### src/rtl/arb_pkg.sv
// Shared types and defaults for the I/D cache memory-port arbiter.
package arb_pkg;

  localparam int unsigned LINE_W_DEF = 256;
  localparam int unsigned ADDR_W_DEF = 32;

  typedef enum logic [1:0] {
    IDLE,
    I_GNT,
    D_GNT
  } arb_state_t;

  typedef enum logic {
    SRC_I,
    SRC_D
  } arb_src_t;

endpackage

### src/rtl/arb_grant_sel.sv
// Combinational winner selection between I and D requesters.
// CACHE_ARB_RR_EN selects round-robin on collisions; otherwise D always wins.
module arb_grant_sel
  import arb_pkg::*;
(
  input  logic     i_req_i,
  input  logic     d_req_i,
  input  arb_src_t rr_last_i,
  output logic     gnt_valid_o,
  output arb_src_t gnt_src_o
);

  always_comb begin
    gnt_valid_o = i_req_i | d_req_i;
    gnt_src_o   = SRC_I;
    if (d_req_i && !i_req_i) begin
      gnt_src_o = SRC_D;
    end else if (d_req_i && i_req_i) begin
`ifdef CACHE_ARB_RR_EN
      // The side not served most recently wins a collision.
      gnt_src_o = (rr_last_i == SRC_D) ? SRC_I : SRC_D;
`else
      gnt_src_o = SRC_D;
`endif
    end
  end

`ifndef CACHE_ARB_RR_EN
  logic unused_rr;
  assign unused_rr = rr_last_i;
`endif

endmodule

### src/rtl/cache_arbiter.sv
// Shares one physical-memory port between the I-cache and D-cache miss paths.
// Define CACHE_ARB_RR_EN for round-robin collision handling (default: D priority).
module cache_arbiter
  import arb_pkg::*;
#(
  parameter int unsigned ADDR_W = ADDR_W_DEF,
  parameter int unsigned LINE_W = LINE_W_DEF
) (
  input  logic              clk,
  input  logic              reset,
  input  logic              i_read,
  input  logic [ADDR_W-1:0] i_addr,
  output logic [LINE_W-1:0] i_rdata,
  output logic              i_resp,
  input  logic              d_read,
  input  logic              d_write,
  input  logic [ADDR_W-1:0] d_addr,
  input  logic [LINE_W-1:0] d_wdata,
  output logic [LINE_W-1:0] d_rdata,
  output logic              d_resp,
  output logic              pmem_read,
  output logic              pmem_write,
  output logic [ADDR_W-1:0] pmem_addr,
  output logic [LINE_W-1:0] pmem_wdata,
  input  logic [LINE_W-1:0] pmem_rdata,
  input  logic              pmem_resp,
  output logic              arb_busy
);

  arb_state_t        state_q, state_d;
  logic              op_write_q, op_write_d;
  logic [ADDR_W-1:0] addr_q, addr_d;
  logic [LINE_W-1:0] wdata_q, wdata_d;
  logic [LINE_W-1:0] i_rdata_q, i_rdata_d;
  logic [LINE_W-1:0] d_rdata_q, d_rdata_d;
  arb_src_t          rr_last;
  logic              gnt_valid;
  arb_src_t          gnt_src;
  logic              d_req;

  assign d_req = d_read | d_write;

  arb_grant_sel u_grant_sel (
    .i_req_i     (i_read),
    .d_req_i     (d_req),
    .rr_last_i   (rr_last),
    .gnt_valid_o (gnt_valid),
    .gnt_src_o   (gnt_src)
  );

`ifdef CACHE_ARB_RR_EN
  arb_src_t rr_last_q, rr_last_d;

  always_comb begin
    rr_last_d = rr_last_q;
    if (pmem_resp && (state_q == I_GNT)) rr_last_d = SRC_I;
    if (pmem_resp && (state_q == D_GNT)) rr_last_d = SRC_D;
  end

  always_ff @(posedge clk or negedge reset) begin
    if (!reset) rr_last_q <= SRC_I;
    else        rr_last_q <= rr_last_d;
  end

  assign rr_last = rr_last_q;
`else
  assign rr_last = SRC_I;
`endif

  always_comb begin
    state_d    = state_q;
    op_write_d = op_write_q;
    addr_d     = addr_q;
    wdata_d    = wdata_q;
    i_rdata_d  = i_rdata_q;
    d_rdata_d  = d_rdata_q;
    unique case (state_q)
      IDLE: begin
        if (gnt_valid && (gnt_src == SRC_D)) begin
          state_d    = D_GNT;
          addr_d     = d_addr;
          // A simultaneous read+write is a protocol violation; the write wins.
          op_write_d = d_write;
          wdata_d    = d_write ? d_wdata : '0;
        end else if (gnt_valid) begin
          state_d    = I_GNT;
          addr_d     = i_addr;
          op_write_d = 1'b0;
          wdata_d    = '0;
        end
      end
      I_GNT: begin
        if (pmem_resp) begin
          state_d   = IDLE;
          i_rdata_d = pmem_rdata;
        end
      end
      D_GNT: begin
        if (pmem_resp) begin
          state_d   = IDLE;
          d_rdata_d = pmem_rdata;
        end
      end
      default: state_d = IDLE;
    endcase
  end

  always_ff @(posedge clk or negedge reset) begin
    if (!reset) begin
      state_q    <= IDLE;
      op_write_q <= 1'b0;
      addr_q     <= '0;
      wdata_q    <= '0;
      i_rdata_q  <= '0;
      d_rdata_q  <= '0;
    end else begin
      state_q    <= state_d;
      op_write_q <= op_write_d;
      addr_q     <= addr_d;
      wdata_q    <= wdata_d;
      i_rdata_q  <= i_rdata_d;
      d_rdata_q  <= d_rdata_d;
    end
  end

  // Memory-side outputs depend only on registered state, never on requester inputs.
  always_comb begin
    arb_busy   = (state_q != IDLE);
    pmem_read  = arb_busy & ~op_write_q;
    pmem_write = arb_busy & op_write_q;
    pmem_addr  = arb_busy ? addr_q : '0;
    pmem_wdata = arb_busy ? wdata_q : '0;
    i_resp     = (state_q == I_GNT) & pmem_resp;
    d_resp     = (state_q == D_GNT) & pmem_resp;
    i_rdata    = i_resp ? pmem_rdata : i_rdata_q;
    d_rdata    = d_resp ? pmem_rdata : d_rdata_q;
  end

endmodule

### config.mk
export PLATFORM = asap7
export DESIGN_NAME = cache_arbiter
export DESIGN_NICKNAME = d
export VERILOG_FILES = /design/src/rtl/arb_pkg.sv /design/src/rtl/arb_grant_sel.sv /design/src/rtl/cache_arbiter.sv
export SDC_FILE = /design/constraint.sdc
export NUM_CORES = 1
export LEC_CHECK = 0
export ABC_AREA = 1
export BUFFER_PORTS_ARGS = -buffer_cell BUFx2_ASAP7_75t_R
export CORE_ASPECT_RATIO = 1.75
export CORE_MARGIN = 1
export CORE_UTILIZATION = 25
export CORNER = BC
export CTS_BUF_LIST = BUFx8_ASAP7_75t_R BUFx16f_ASAP7_75t_R
export DETAILED_ROUTE_END_ITERATION = 10
export REMOVE_ABC_BUFFERS = 1
export SYNTH_ARGS = -nofsm -noshare
export SYNTH_HDL_FRONTEND = slang
export SYNTH_HIERARCHICAL = 1
export SYNTH_MINIMUM_KEEP_SIZE = 0
export SYNTH_SLANG_ARGS = --single-unit
export TNS_END_PERCENT = 20
### constraint.sdc
# times in ps, capacitances in fF
create_clock -name clk -period 390 [get_ports clk]
set_clock_uncertainty 15 [all_clocks]
set_input_delay 58.5 -clock clk [delete_from_list [all_inputs] [get_ports clk]]
set_output_delay 58.5 -clock clk [all_outputs]
set_load 5 [all_outputs]
# After elaboration in Yosys (flattened, before gate mapping)
# Index checks and enable logic that the tools add are counted.
dict set report word_totals {
  ff_bits 803
  inputBits 582
  word_cells 46
}
dict set report op_classes {
  n_mux 17
  bitwise 7
  n_eq_ne 4
  n_reduce_logical 12
}
# op n
set ops {}
lappend ops {{$mux 256} 6}
lappend ops {{$mux 32} 3}
lappend ops {{$reduce_and 2->1} 4}
lappend ops {{$mux 2} 3}
lappend ops {{$and 1x1->1} 4}
lappend ops {{$mux 1} 4}
lappend ops {{$pmux 2 s2} 1}
lappend ops {{$reduce_bool 2->1} 2}
lappend ops {{$logic_and 1x1->1} 3}
lappend ops {{$ne 3x3->1 const B} 1}
lappend ops {{$eq 2x1->1 const B} 1}
lappend ops {{$eq 2x2->1 const B} 1}
lappend ops {{$logic_not 2->1} 1}
lappend ops {{$ne 2x1->1 const B} 1}
lappend ops {{$or 1x1->1} 2}
lappend ops {{$reduce_or 2->1} 1}
lappend ops {{$logic_not 1->1} 1}
lappend ops {{$not 1->1} 1}

# Longest topological paths before layout
# Gate-level depths: netlist (run 1).
dict set report logic_depth {
  depth_word 7
  mapped_depth 10
  depth_no_buf 7
}

# By module
# The synthesis (run 1) kept the hierarchy.
# mod seq_area_each_um2 instances area_per_inst_um2 cells_per_inst
set by_module_without_submodules {}
lappend by_module_without_submodules {cache_arbiter 304.401 1 622.901 4497}
lappend by_module_without_submodules {arb_grant_sel 0.000 1 0.335 4}

# Worst setup path after synthesis (run 1)
# Ideal clock, no wire load.
dict set report synth_timing {
  path_kind {register to output}
  from {reg state_q[1]}
  to {out i_rdata[225]}
  path_stages_with_launch 8
  arrival_ps 169.3
  path_slack_ps 147.2
  path_buffers 4
  path_cell_list {DFFASRHQNx1 -> BUFx4f -> NAND2x2 -> OR2x2 -> BUFx2 -> BUFx3 -> BUFx3 -> OAI21x1}
}
dict set report synth_between {
  elab_chain_cells 3
}
# item line_no
set synth_lines {}
lappend synth_lines {{start: declaration} cache_arbiter.sv:30} ;# arb_state_t state_q, state_d;
lappend synth_lines {{start signal: assignment} cache_arbiter.sv:117} ;# state_q <= state_d;
lappend synth_lines {{$eq 2x1->1} cache_arbiter.sv:133} ;# i_resp = (state_q == I_GNT) & pmem_resp;
lappend synth_lines {{$and 1x1->1} cache_arbiter.sv:133}
lappend synth_lines {{$mux 256} cache_arbiter.sv:135} ;# i_rdata = i_resp ? pmem_rdata : i_rdata_q;
lappend synth_lines {{end: declaration} cache_arbiter.sv:13} ;# output logic [LINE_W-1:0] i_rdata,
# Every way passes these cells.

# Worst setup path after layout (run 1)
dict set report layout_timing {
  from {reg state_q[0]}
  to {out i_rdata[193]}
}
# Same word-level chain as after synthesis.

==> results.cfg, run 1 <==
[placement]
finalWeightedCongestion = 0.612
place_hpwl_mm = 19.7
dp_slack_ps = 48.9
dpl-instance-area_um2 = 775
i_o_buffers = 1386

[die]
placement_rows = 244
die_area_um2 = 2700
fp.dieH_um = 68.1
core_region_area_um2 = 2480
initial_utilization_pct = 25.1
die-width_um = 39.7
num_io_pins = 1387

[sta]
final_hold_viol_count = 0
finalWorstSetupSlack_ps = 4.45
final_max_slew_viol_count = 0
fmaxAchievable_ghz = 2.59
worst_pin_slew_ps = 255
worst_slew_margin_rel_pct = 20.3
post-route-min-period_ps = 386
setup_viol = 0
rsz0062_at_grt = true
final_min_period_over_clock_period_pct = 98.9

[clock_network]
tritoncts = built
cts_h_tree_lvls = 2
cts.reportedPaths.clkPinSlew_ps = 15
cts-buffers-inserted = 41
numClockSinks = 803
worst_skew_pair.late_latency_ps = 72
cts.root.buffer_cell = BUFx16f
buffer_levels_on_the_longest_clock_path = 3

[routing]
wl_m2_mm = 7.57
remaining_drc_errors = 0
wl_m4_mm = 3.71
dr_wl_m3_mm = 13.5
viasPerCell = 6.41
iter_0_drt_violations = 903
drt_first_pass_iters = 4
detailroute.via_count = 58200
detail_route.wl_per_cell_um = 2.86
route.final.wire_length_mm = 26.0
ant_nets = 0

[global_route]
global_route.usage.total_pct = 11.0
grt_pass1_wl_mm = 35.6
largest_net_degree_at_the_start_of_global_routing = 68
global_route.overflow_total = 0
vias_in_the_first_global_route = 51900

[synth]
syn-mean-instance-area_um2 = 0.138
synth_seq_area_share_pct = 48.8
synth_cell_types = 20
post_synth_instance_area_um2 = 623
synth_seq_cells = 803
instance_count_of_the_mapped_netlist = 4501
largest_cells_by_area_after_synthesis = DFFASRHQNx1 49%, OAI21x1 29%, INVx1 7.7%, NOR2x1 4.5%, NAND2x1 4.1%
synthDominantCellAreaShare_pct = 48.8
ys.warnings.count = 33
post-synth-top-area-cell = DFFASRHQNx1

[final_layout]
fill_cells = 11200
nNetsFinal = 9023
insertedDiodeCount = 0
layout-drive-gt1-share_pct = 41.6
syn2layout_area_growth_pct = 49.7
layout.cell_area.non_filler_um2 = 933

[setup_path]
criticalPathCategory = register to primary output
worst_setup_path_start_kind = register
critPathMaxStageDelay_ps = 56
reg2regPathDepth = 10
worst-path-max-fanout = 49
r2r_end = wdata_q[154]$_DFFE_PN0P_
cp_data_arrival_time_ps = 312
end_kind = primary output
crit-reg2reg-launch = state_q[1]$_DFFE_PN0P_
path_cells = BUFx6f, BUFx6f, BUFx3, BUFx10, OAI21x1, OAI21x1, BUFx2
critical_path_required_ps = 317
regToRegSetupSlack_ps = 76
critical_path.slowest_cell = DFFASRHQNx1

[power_and_ir_drop]
leakagePower_nw = 432
ir_drop_uv = 10900
pwr_density_cell_nw_per_um2 = 21600

[min_path]
hold_end = i_rdata_q[79]$_DFFE_PN0P_
hold_path.class = input port to register
whs_path_depth = 3
holdCritStartpoint = pmem_rdata[79]

[status]
status = finished clean

[job]
timing.max_cap.violations = 0
-- layer usage --
metal | up-vias | share of wire (%) | track usage (%)
M7 | - | 0.092 | 0.158
M6 | 2 | 0.015 | 0.00230
M5 | 6 | 4.7 | 3.30
M4 | 745 | 14 | 5.26
M3 | 4813 | 52 | 23.9
M2 | 31800 | 29 | 21.0
M1 | 20800 | - | -
-- placed cells by master, fill, tap and decap left out, types with 2 or more instances in the layout --
cell,n
BUFx2,3083
OAI21x1,1572
INVx1,1094
DFFASRHQNx1,803
TIEHIx1,803
NOR2x1,322
NAND2x1,293
BUFx3,226
BUFx6f,84
BUFx16f,49
AO21x1,30
AOI21x1,29
BUFx4f,13
BUFx8,10
BUFx12f,10
INVx3,7
INVx2,7
NAND2x2,6
INVx4,5
BUFx10,4
NOR2x2,3
INVx5,2
-- what timing repair did --
item | CTS | global route
hold endpoints to repair | 851 | 255
setup buffers | 14 | 29
hold buffers | 1452 | 333
pin swaps | 4 | 58
cloned | 0 | 10
gates resized for setup | 13 | 157
endpoints found under the setup margin | 514 | 347
-- where the power goes --
part / internal, mW / switching, mW / total, mW
Clock: 1.12 / 1.18 / 2.29
Sequential: 4.90 / 0.746 / 5.65
Combinational: 4.11 / 8.14 / 12.2
-- through the flow --
step / TNS [ps] / util, % / cells / power, mW / hold WS (ps)
detailed placement: 0 / 31.2 / 7171 / 16.8 / 27.5
global route: -402 / 37.6 / 9080 / 20.8 / -0.470
CTS: -162 / 36.2 / 8708 / 19.8 / -31.5
global placement: 0 / 31.2 / 7171 / 16.7 / 27.9
finish: 0 / 37.6 / 9080 / 20.2 / 2.83
floorplan: -3894180 / - / 4965 / 9.41 / 24.6
-- sequential cells by signal, indices dropped and copies added, names as in the netlist --
| signal | cells |
|---|---|
| addr_q | 32 |
| d_rdata_q | 256 |
| i_rdata_q | 256 |
| op_write_q | 1 |
| state_q | 2 |
| wdata_q | 256 |
-- Yosys cell counts (all sizes together) --
cell       number
AND2            2
NAND2         299
OR3             1
OAI21        1572
OR2             2
BUF           337
TIEHI           1
AOI21          29
AO21           30
DFFASRHQN     803
TIELO           1
INV          1098
NOR2          325
NAND3           1
-- worst max-delay path, delay by kind of cell (launching register included) --
family	cells	cell delay [ps]
compound gates	2	44
buf+inv	5	97
flops	1	56
-- kinds of logic (layout without fill, tap and decap cells) --
group	after synthesis	after routing	share of synthesized area (%)
and+or+nand+nor	630	632	8.91
AOI/OAI and AO/OA	1631	1631	30.4
buffers and inverters	1435	4600	11.8
other	2	803	0.0140
DFF	803	803	48.8
-- how the worst max path moves through the flow --
stage          cells after the start              startpoint  slack [ps]                endpoint
6_report                           7  state_q[0]$_DFFE_PN0P_           4            i_rdata[193]
4_1_cts                            6  state_q[1]$_DFFE_PN0P_          -5             i_rdata[19]
2_1_floorplan                      4  state_q[0]$_DFFE_PN0P_       -3055  wdata_q[0]$_DFFE_PN0P_
5_1_grt                            5  state_q[1]$_DFFE_PN0P_         -11              d_rdata[1]
3_5_place_dp                       6  state_q[1]$_DFFE_PN0P_          49             d_rdata[46]
3_3_place_gp                       6  state_q[1]$_DFFE_PN0P_          51             d_rdata[65]
-- cell type report --
class                   instances  area [um^2]  area share (%)
inverters                    1098         48.3            5.18
repair buffers               3431          265            28.4
clock inverters                21         1.88           0.202
multi-input cells            2263          246            26.3
clock buffers                  50         15.0            1.61
well taps                     611         17.8            1.91
flip-flops and latches        803          304            32.6
tie cells                     803         35.1            3.77
(Power assumes the default switching activity.)
==> inputs of run 2 (changes only) <==
Settings changed: CTS_BUF_LIST BUFx8_ASAP7_75t_R BUFx16f_ASAP7_75t_R to not set.
==> run 2 against run 1 <==
The flow now finishes with violations (negative setup slack). Global-route usage about the same. Die area unchanged. Critical path depth increased by 4. Setup slack worse by 21 ps. Hold slack lost 1.5 ps. Sequential cell count is the same. Maximum frequency is 5.2% lower. Final area up 1.9%. Cell count rose by 1.6%. Core utilization up 0.70 points. Highest routed layer unchanged.
==> results.cfg, run 2 (synthesis gave the netlist of run 1 again) <==
[die]
num_io_pins = 1387
placement_rows = 244
initial_utilization_pct = 25.1
core_region_area_um2 = 2480
die_area_um2 = 2700
fp.dieH_um = 68.1
die-width_um = 39.7

[routing]
wl_m4_mm = 3.77
viasPerCell = 6.41
detailroute.via_count = 59100
wl_m2_mm = 7.60
detail_route.wl_per_cell_um = 2.85
ant_nets = 0
drt_first_pass_iters = 5
remaining_drc_errors = 0
dr_wl_m3_mm = 13.6
route.final.wire_length_mm = 26.3
iter_0_drt_violations = 1003

[clock_network]
cts_h_tree_lvls = 2
cts-buffers-inserted = 41
buffer_levels_on_the_longest_clock_path = 3
tritoncts = built
worst_skew_pair.late_latency_ps = 73
cts.root.buffer_cell = BUFx16f
cts.reportedPaths.clkPinSlew_ps = 20
numClockSinks = 803

[global_route]
global_route.overflow_total = 0
grt_pass1_wl_mm = 35.7
global_route.usage.total_pct = 11.0
largest_net_degree_at_the_start_of_global_routing = 68
vias_in_the_first_global_route = 52000

[sta]
worst_pin_slew_ps = 243
fmaxAchievable_ghz = 2.46
final_min_period_over_clock_period_pct = 104
worst_hold_slack_ps = 1.29
post-route-min-period_ps = 407
worst_slew_margin_rel_pct = 23.9
finalWorstSetupSlack_ps = -16.7
final_max_slew_viol_count = 0
setup_viol = 24
rsz0062_at_grt = true
final_hold_viol_count = 0

[job]
timing.max_cap.violations = 0

[final_layout]
insertedDiodeCount = 0
multi_input_area_um2 = 245
nNetsFinal = 9166
final_cell_count_no_fill = 9224
layout_commonest_cell = BUFx2
syn2layout_area_growth_pct = 52.5
fill_cells = 11100
layout.area.seq_um2 = 304
mostFrequentLayoutCells = 3157 x BUFx2, 1572 x OAI21x1, 1093 x INVx1
biggestRegsByFlops = d_rdata_q x256, i_rdata_q x256, wdata_q x256
layout-drive-gt1-share_pct = 42.6
layout.cell_area.non_filler_um2 = 950

[power_and_ir_drop]
p_total_mw = 21.0
pwr_density_cell_nw_per_um2 = 22000
ir_drop_uv = 12400
leakagePower_nw = 448

[setup_path]
critical_path_required_ps = 317
path_cells = BUFx3, NAND2x2, BUFx6f, BUFx6f, BUFx6f, BUFx12f, BUFx3, BUFx12f, OAI21x1, OAI21x1, BUFx2
critPathMaxStageDelay_ps = 53
crit-reg2reg-launch = state_q[0]$_DFFE_PN0P_
cp_top_family = buffers and inverters
r2r_end = wdata_q[58]$_DFFE_PN0P_
worst-path-max-fanout = 30
end_kind = primary output
regToRegSetupSlack_ps = 86
worst_setup_path_start_kind = register
timing.critical_path.buf_inv = 8
critPathMostFrequentCell = BUFx6f
criticalPathCategory = register to primary output
cp_data_arrival_time_ps = 333
reg2regPathDepth = 8
critical_path.slowest_cell = DFFASRHQNx1

[min_path]
whs_path_depth = 4
hold_end = i_rdata_q[228]$_DFFE_PN0P_
holdCritStartpoint = pmem_rdata[228]
hold_path.class = input port to register

[placement]
i_o_buffers = 1386
dpl-instance-area_um2 = 775
place_hpwl_mm = 19.7
dp_slack_ps = 48.9
finalWeightedCongestion = 0.612
cells_after_dpl = 7171

[status]
status = finished, violations left
violations = negative setup slack
-- run 2: cell count changes in the layout (fill, tap and decap cells not counted), moves of 4 or more --
cell / previous run / this run
BUFx16f: 49 / 11
BUFx2: 3083 / 3157
BUFx12: 0 / 6
BUFx12f: 10 / 14
BUFx4f: 13 / 9
INVx2: 7 / 2
BUFx3: 226 / 296
BUFx24: 1 / 39
-- run 2: power breakdown --
group | internal (mW) | switching [mW] | leakage, nW | total, mW
clock | 1.62 | 1.18 | 22.4 | 2.80
combinational | 4.30 | 8.20 | 337 | 12.5
sequential | 4.90 | 0.749 | 89.3 | 5.65
-- run 2: cell type report --
cell class              count  share of cell area (%)
inverters                1098                    5.08
multi-input cells        2262                    25.8
repair buffers           3575                    29.1
well taps                 611                    1.87
clock buffers              58                    2.20
clock inverters            14                   0.157
flip-flops and latches    803                    32.0
tie cells                 803                    3.70
-- run 2: repair_timing --
action,4_1_cts,5_1_grt
cloned,0,12
endpoints found under the setup margin,532,433
setup buffers,14,39
endpoints found under the hold margin,854,318
resized for setup,21,227
pin swaps,4,40
hold buffers,1452,466
-- run 2: worst register-to-register path, stage delays in order (launching register included) --
cell and delay, ps:
DFFASRHQNx1 54, BUFx3 26, BUFx3 24, NAND2x2 32, BUFx3 36, BUFx6f 31
OAI21x1 49, OAI21x1 8, BUFx2 15
-- run 2: worst max path at each step --
stage	from	end	slack (ps)	depth (start not counted)
after CTS	state_q[1]$_DFFE_PN0P_	i_rdata[19]	-8	6
after global routing	state_q[1]$_DFFE_PN0P_	i_rdata[85]	-35	11
after detailed placement	state_q[1]$_DFFE_PN0P_	d_rdata[46]	49	6
final	state_q[1]$_DFFE_PN0P_	i_rdata[85]	-17	11
after floorplan	state_q[0]$_DFFE_PN0P_	wdata_q[0]$_DFFE_PN0P_	-3055	4
after global placement	state_q[1]$_DFFE_PN0P_	d_rdata[65]	51	6
-- run 2: per-stage QoR --
stage,utilization [%],TNS (ps)
after global placement,31.2,0
after CTS,36.5,-463
after floorplan,-,-3894180
final,38.3,-264
after detailed placement,31.2,0
after global routing,38.3,-2535
-- run 2: layer usage --
metal / vias to the layer above / global-route usage [%] / part of all wire [%]
M7: - / 0.154 / 0.072
M6: 2 / 0.00460 / 0.011
M5: 8 / 3.16 / 4.8
M4: 736 / 5.29 / 14
M3: 4964 / 24.1 / 52
M2: 32300 / 21.0 / 29
M1: 21100 / - / -
==> inputs of run 3 (changes only) <==
Settings changed: PLACE_DENSITY_LB_ADDON set to 0.12.
==> run 3 against run 2 <==
Register-to-register slack got worse by 19 ps. Critical endpoint is now d_rdata[224]. First-iteration DRC count fell by 24%. Largest power group unchanged. Clock power rose by 8.6%. Sequential power fell by 1%. Sequential cell count did not move. Setup slack improved by 17 ps. The flow still finishes with violations (negative setup slack). Global-route usage rose by 0.43 points. Hold slack improved by 1.8 ps. Largest cell class unchanged. Non-clock buffer count fell by 80.
==> results.cfg, run 3 (synthesis gave the netlist of run 1 again) <==
[global_route]
global_route.overflow_total = 0
vias_in_the_first_global_route = 50600
largest_net_degree_at_the_start_of_global_routing = 70
grt_pass1_wl_mm = 36.6
global_route.usage.total_pct = 11.5

[sta]
worst_hold_slack_ps = 3.10
rsz0062_at_grt = true
fmaxAchievable_ghz = 2.56
final_max_slew_viol_count = 0
post-route-min-period_ps = 390
worst_slew_margin_rel_pct = 16.9
final_hold_viol_count = 0
setup_viol = 1
final_min_period_over_clock_period_pct = 100
finalWorstSetupSlack_ps = -0.0188
worst_pin_slew_ps = 266

[power_and_ir_drop]
leakagePower_nw = 438
pwr-share-comb_pct = 58.7
intPower_mw = 10.7
seq_power_share_pct = 26.7
power.switching_mw = 10.1
ir_drop_uv = 9960
power_switching_share_pct = 48.5
pwr_density_cell_nw_per_um2 = 22200
clock_share_of_power_pct = 14.6

[setup_path]
end_kind = primary output
cp_data_arrival_time_ps = 317
criticalPathCategory = register to primary output
critical_path_required_ps = 317
worst-path-max-fanout = 42
worst_setup_path_start_kind = register

[final_layout]
final_core_utilization_pct = 37.9
syn2layout_area_growth_pct = 51.1
layout-drive-gt1-share_pct = 42.1
mostFrequentLayoutCells = 3284 x BUFx2, 1572 x OAI21x1, 1093 x INVx1
layout_commonest_cell = BUFx2
insertedDiodeCount = 0
biggestRegsByFlops = d_rdata_q x256, i_rdata_q x256, wdata_q x256
nNetsFinal = 9091

[status]
violations = negative setup slack
status = finished, violations left

[die]
initial_utilization_pct = 25.1
fp.dieH_um = 68.1
core_region_area_um2 = 2480
num_io_pins = 1387
die-width_um = 39.7
placement_rows = 244
die_area_um2 = 2700

[clock_network]
cts.reportedPaths.clkPinSlew_ps = 15
cts_h_tree_lvls = 2
buffer_levels_on_the_longest_clock_path = 3
cts.root.buffer_cell = BUFx16f
worst_skew_pair.late_latency_ps = 73
tritoncts = built
numClockSinks = 803
cts-buffers-inserted = 44

[routing]
ant_nets = 0
detail_route.wl_per_cell_um = 2.94
iter_0_drt_violations = 761
detailroute.via_count = 58000
dr_wl_m3_mm = 12.8
drt_first_pass_iters = 5
viasPerCell = 6.33
route.final.wire_length_mm = 26.9
wl_m2_mm = 9.39
wl_m4_mm = 4.00
remaining_drc_errors = 0

[placement]
place_hpwl_mm = 20.1
i_o_buffers = 1386
finalWeightedCongestion = 0.594

[job]
timing.max_cap.violations = 0

[min_path]
hold_path.class = input port to register
[run 3: changes by cell type in the layout (fill, tap and decap cells not counted), sizes merged]
cell     delta
CKINVDC     +3
OR2         +1
INV         -4
AND2        +1
BUF        -70
[run 3: power by group through the flow]
stage / logic [mW] / clock network, mW / registers, mW
final: 12.3 / 3.04 / 5.58
after global routing: 12.8 / 3.18 / 5.64
after CTS: 12.1 / 3.09 / 5.58
after detailed placement: 11.2 / 0 / 5.66
after global placement: 11.1 / 0 / 5.65
after floorplan: 4.97 / 0 / 4.44
[run 3: path summary, 6_finish.rpt]
kind,start,slack [ps],depth (start not counted),end
max in group asynchronous,reset,247,4,d_rdata_q[212]$_DFFE_PN0P_
worst min register to register,d_rdata_q[41]$_DFFE_PN0P_,28,3,d_rdata_q[41]$_DFFE_PN0P_
worst max-delay path,state_q[1]$_DFFE_PN0P_,-0.02,6,d_rdata[224]
min in group asynchronous,reset,21,3,wdata_q[107]$_DFFE_PN0P_
worst min-delay path,d_wdata[88],3,4,wdata_q[88]$_DFFE_PN0P_
worst max register to register,state_q[1]$_DFFE_PN0P_,66,8,wdata_q[74]$_DFFE_PN0P_
[run 3: per-layer routing]
| metal | global-route usage [%] | vias up |
|---|---|---|
| M2 | 24.1 | 32700 |
| M6 | 0 | 0 |
| M3 | 22.8 | 3826 |
| M4 | 7.28 | 514 |
| M5 | 2.19 | 6 |
| M1 | - | 20900 |
| M7 | 0 | - |
[run 3: layout make-up]
type                            instances  area, um^2
Fill cell                           13300        1540
Sequential cell                       803         304
Inverter                             1098        48.2
Clock inverter                         13        2.27
Timing Repair Buffer                 3495         265
Tap cell                              611        17.8
Tie cell                              803        35.1
Multi-Input combinational cell       2264         246
Clock buffer                           68        23.1
[run 3: through the flow]
stage | instances | area [um^2] | total power, mW | setup slack (ps) | setup TNS, ps
CTS | 8684 | 905 | 20.8 | -11.0 | -634
finish | 9155 | 942 | 20.9 | -0.0188 | -0.0188
floorplan | 4965 | 633 | 9.41 | -3055 | -3894180
detailed placement | 7138 | 772 | 16.8 | 38.7 | 0
global placement | 7138 | 772 | 16.8 | 36.9 | 0
global route | 9155 | 942 | 21.6 | -11.1 | -227
[run 3: worst max-delay path: stages, from the launching register on]
cell and delay [ps]:
DFFASRHQNx1 43, BUFx6f 18, BUFx6f 17, BUFx12f 29, OAI21x1 31, OAI21x1 15, BUFx2 23
[run 3: timing repair]
action                      CTS  global route
gates cloned                  6             5
gates resized for setup      27            49
hold buffers               1450           457
setup endpoints to repair   732           315
setup buffers                 9            10
pin swaps                     9            28
hold endpoints to repair    855           330
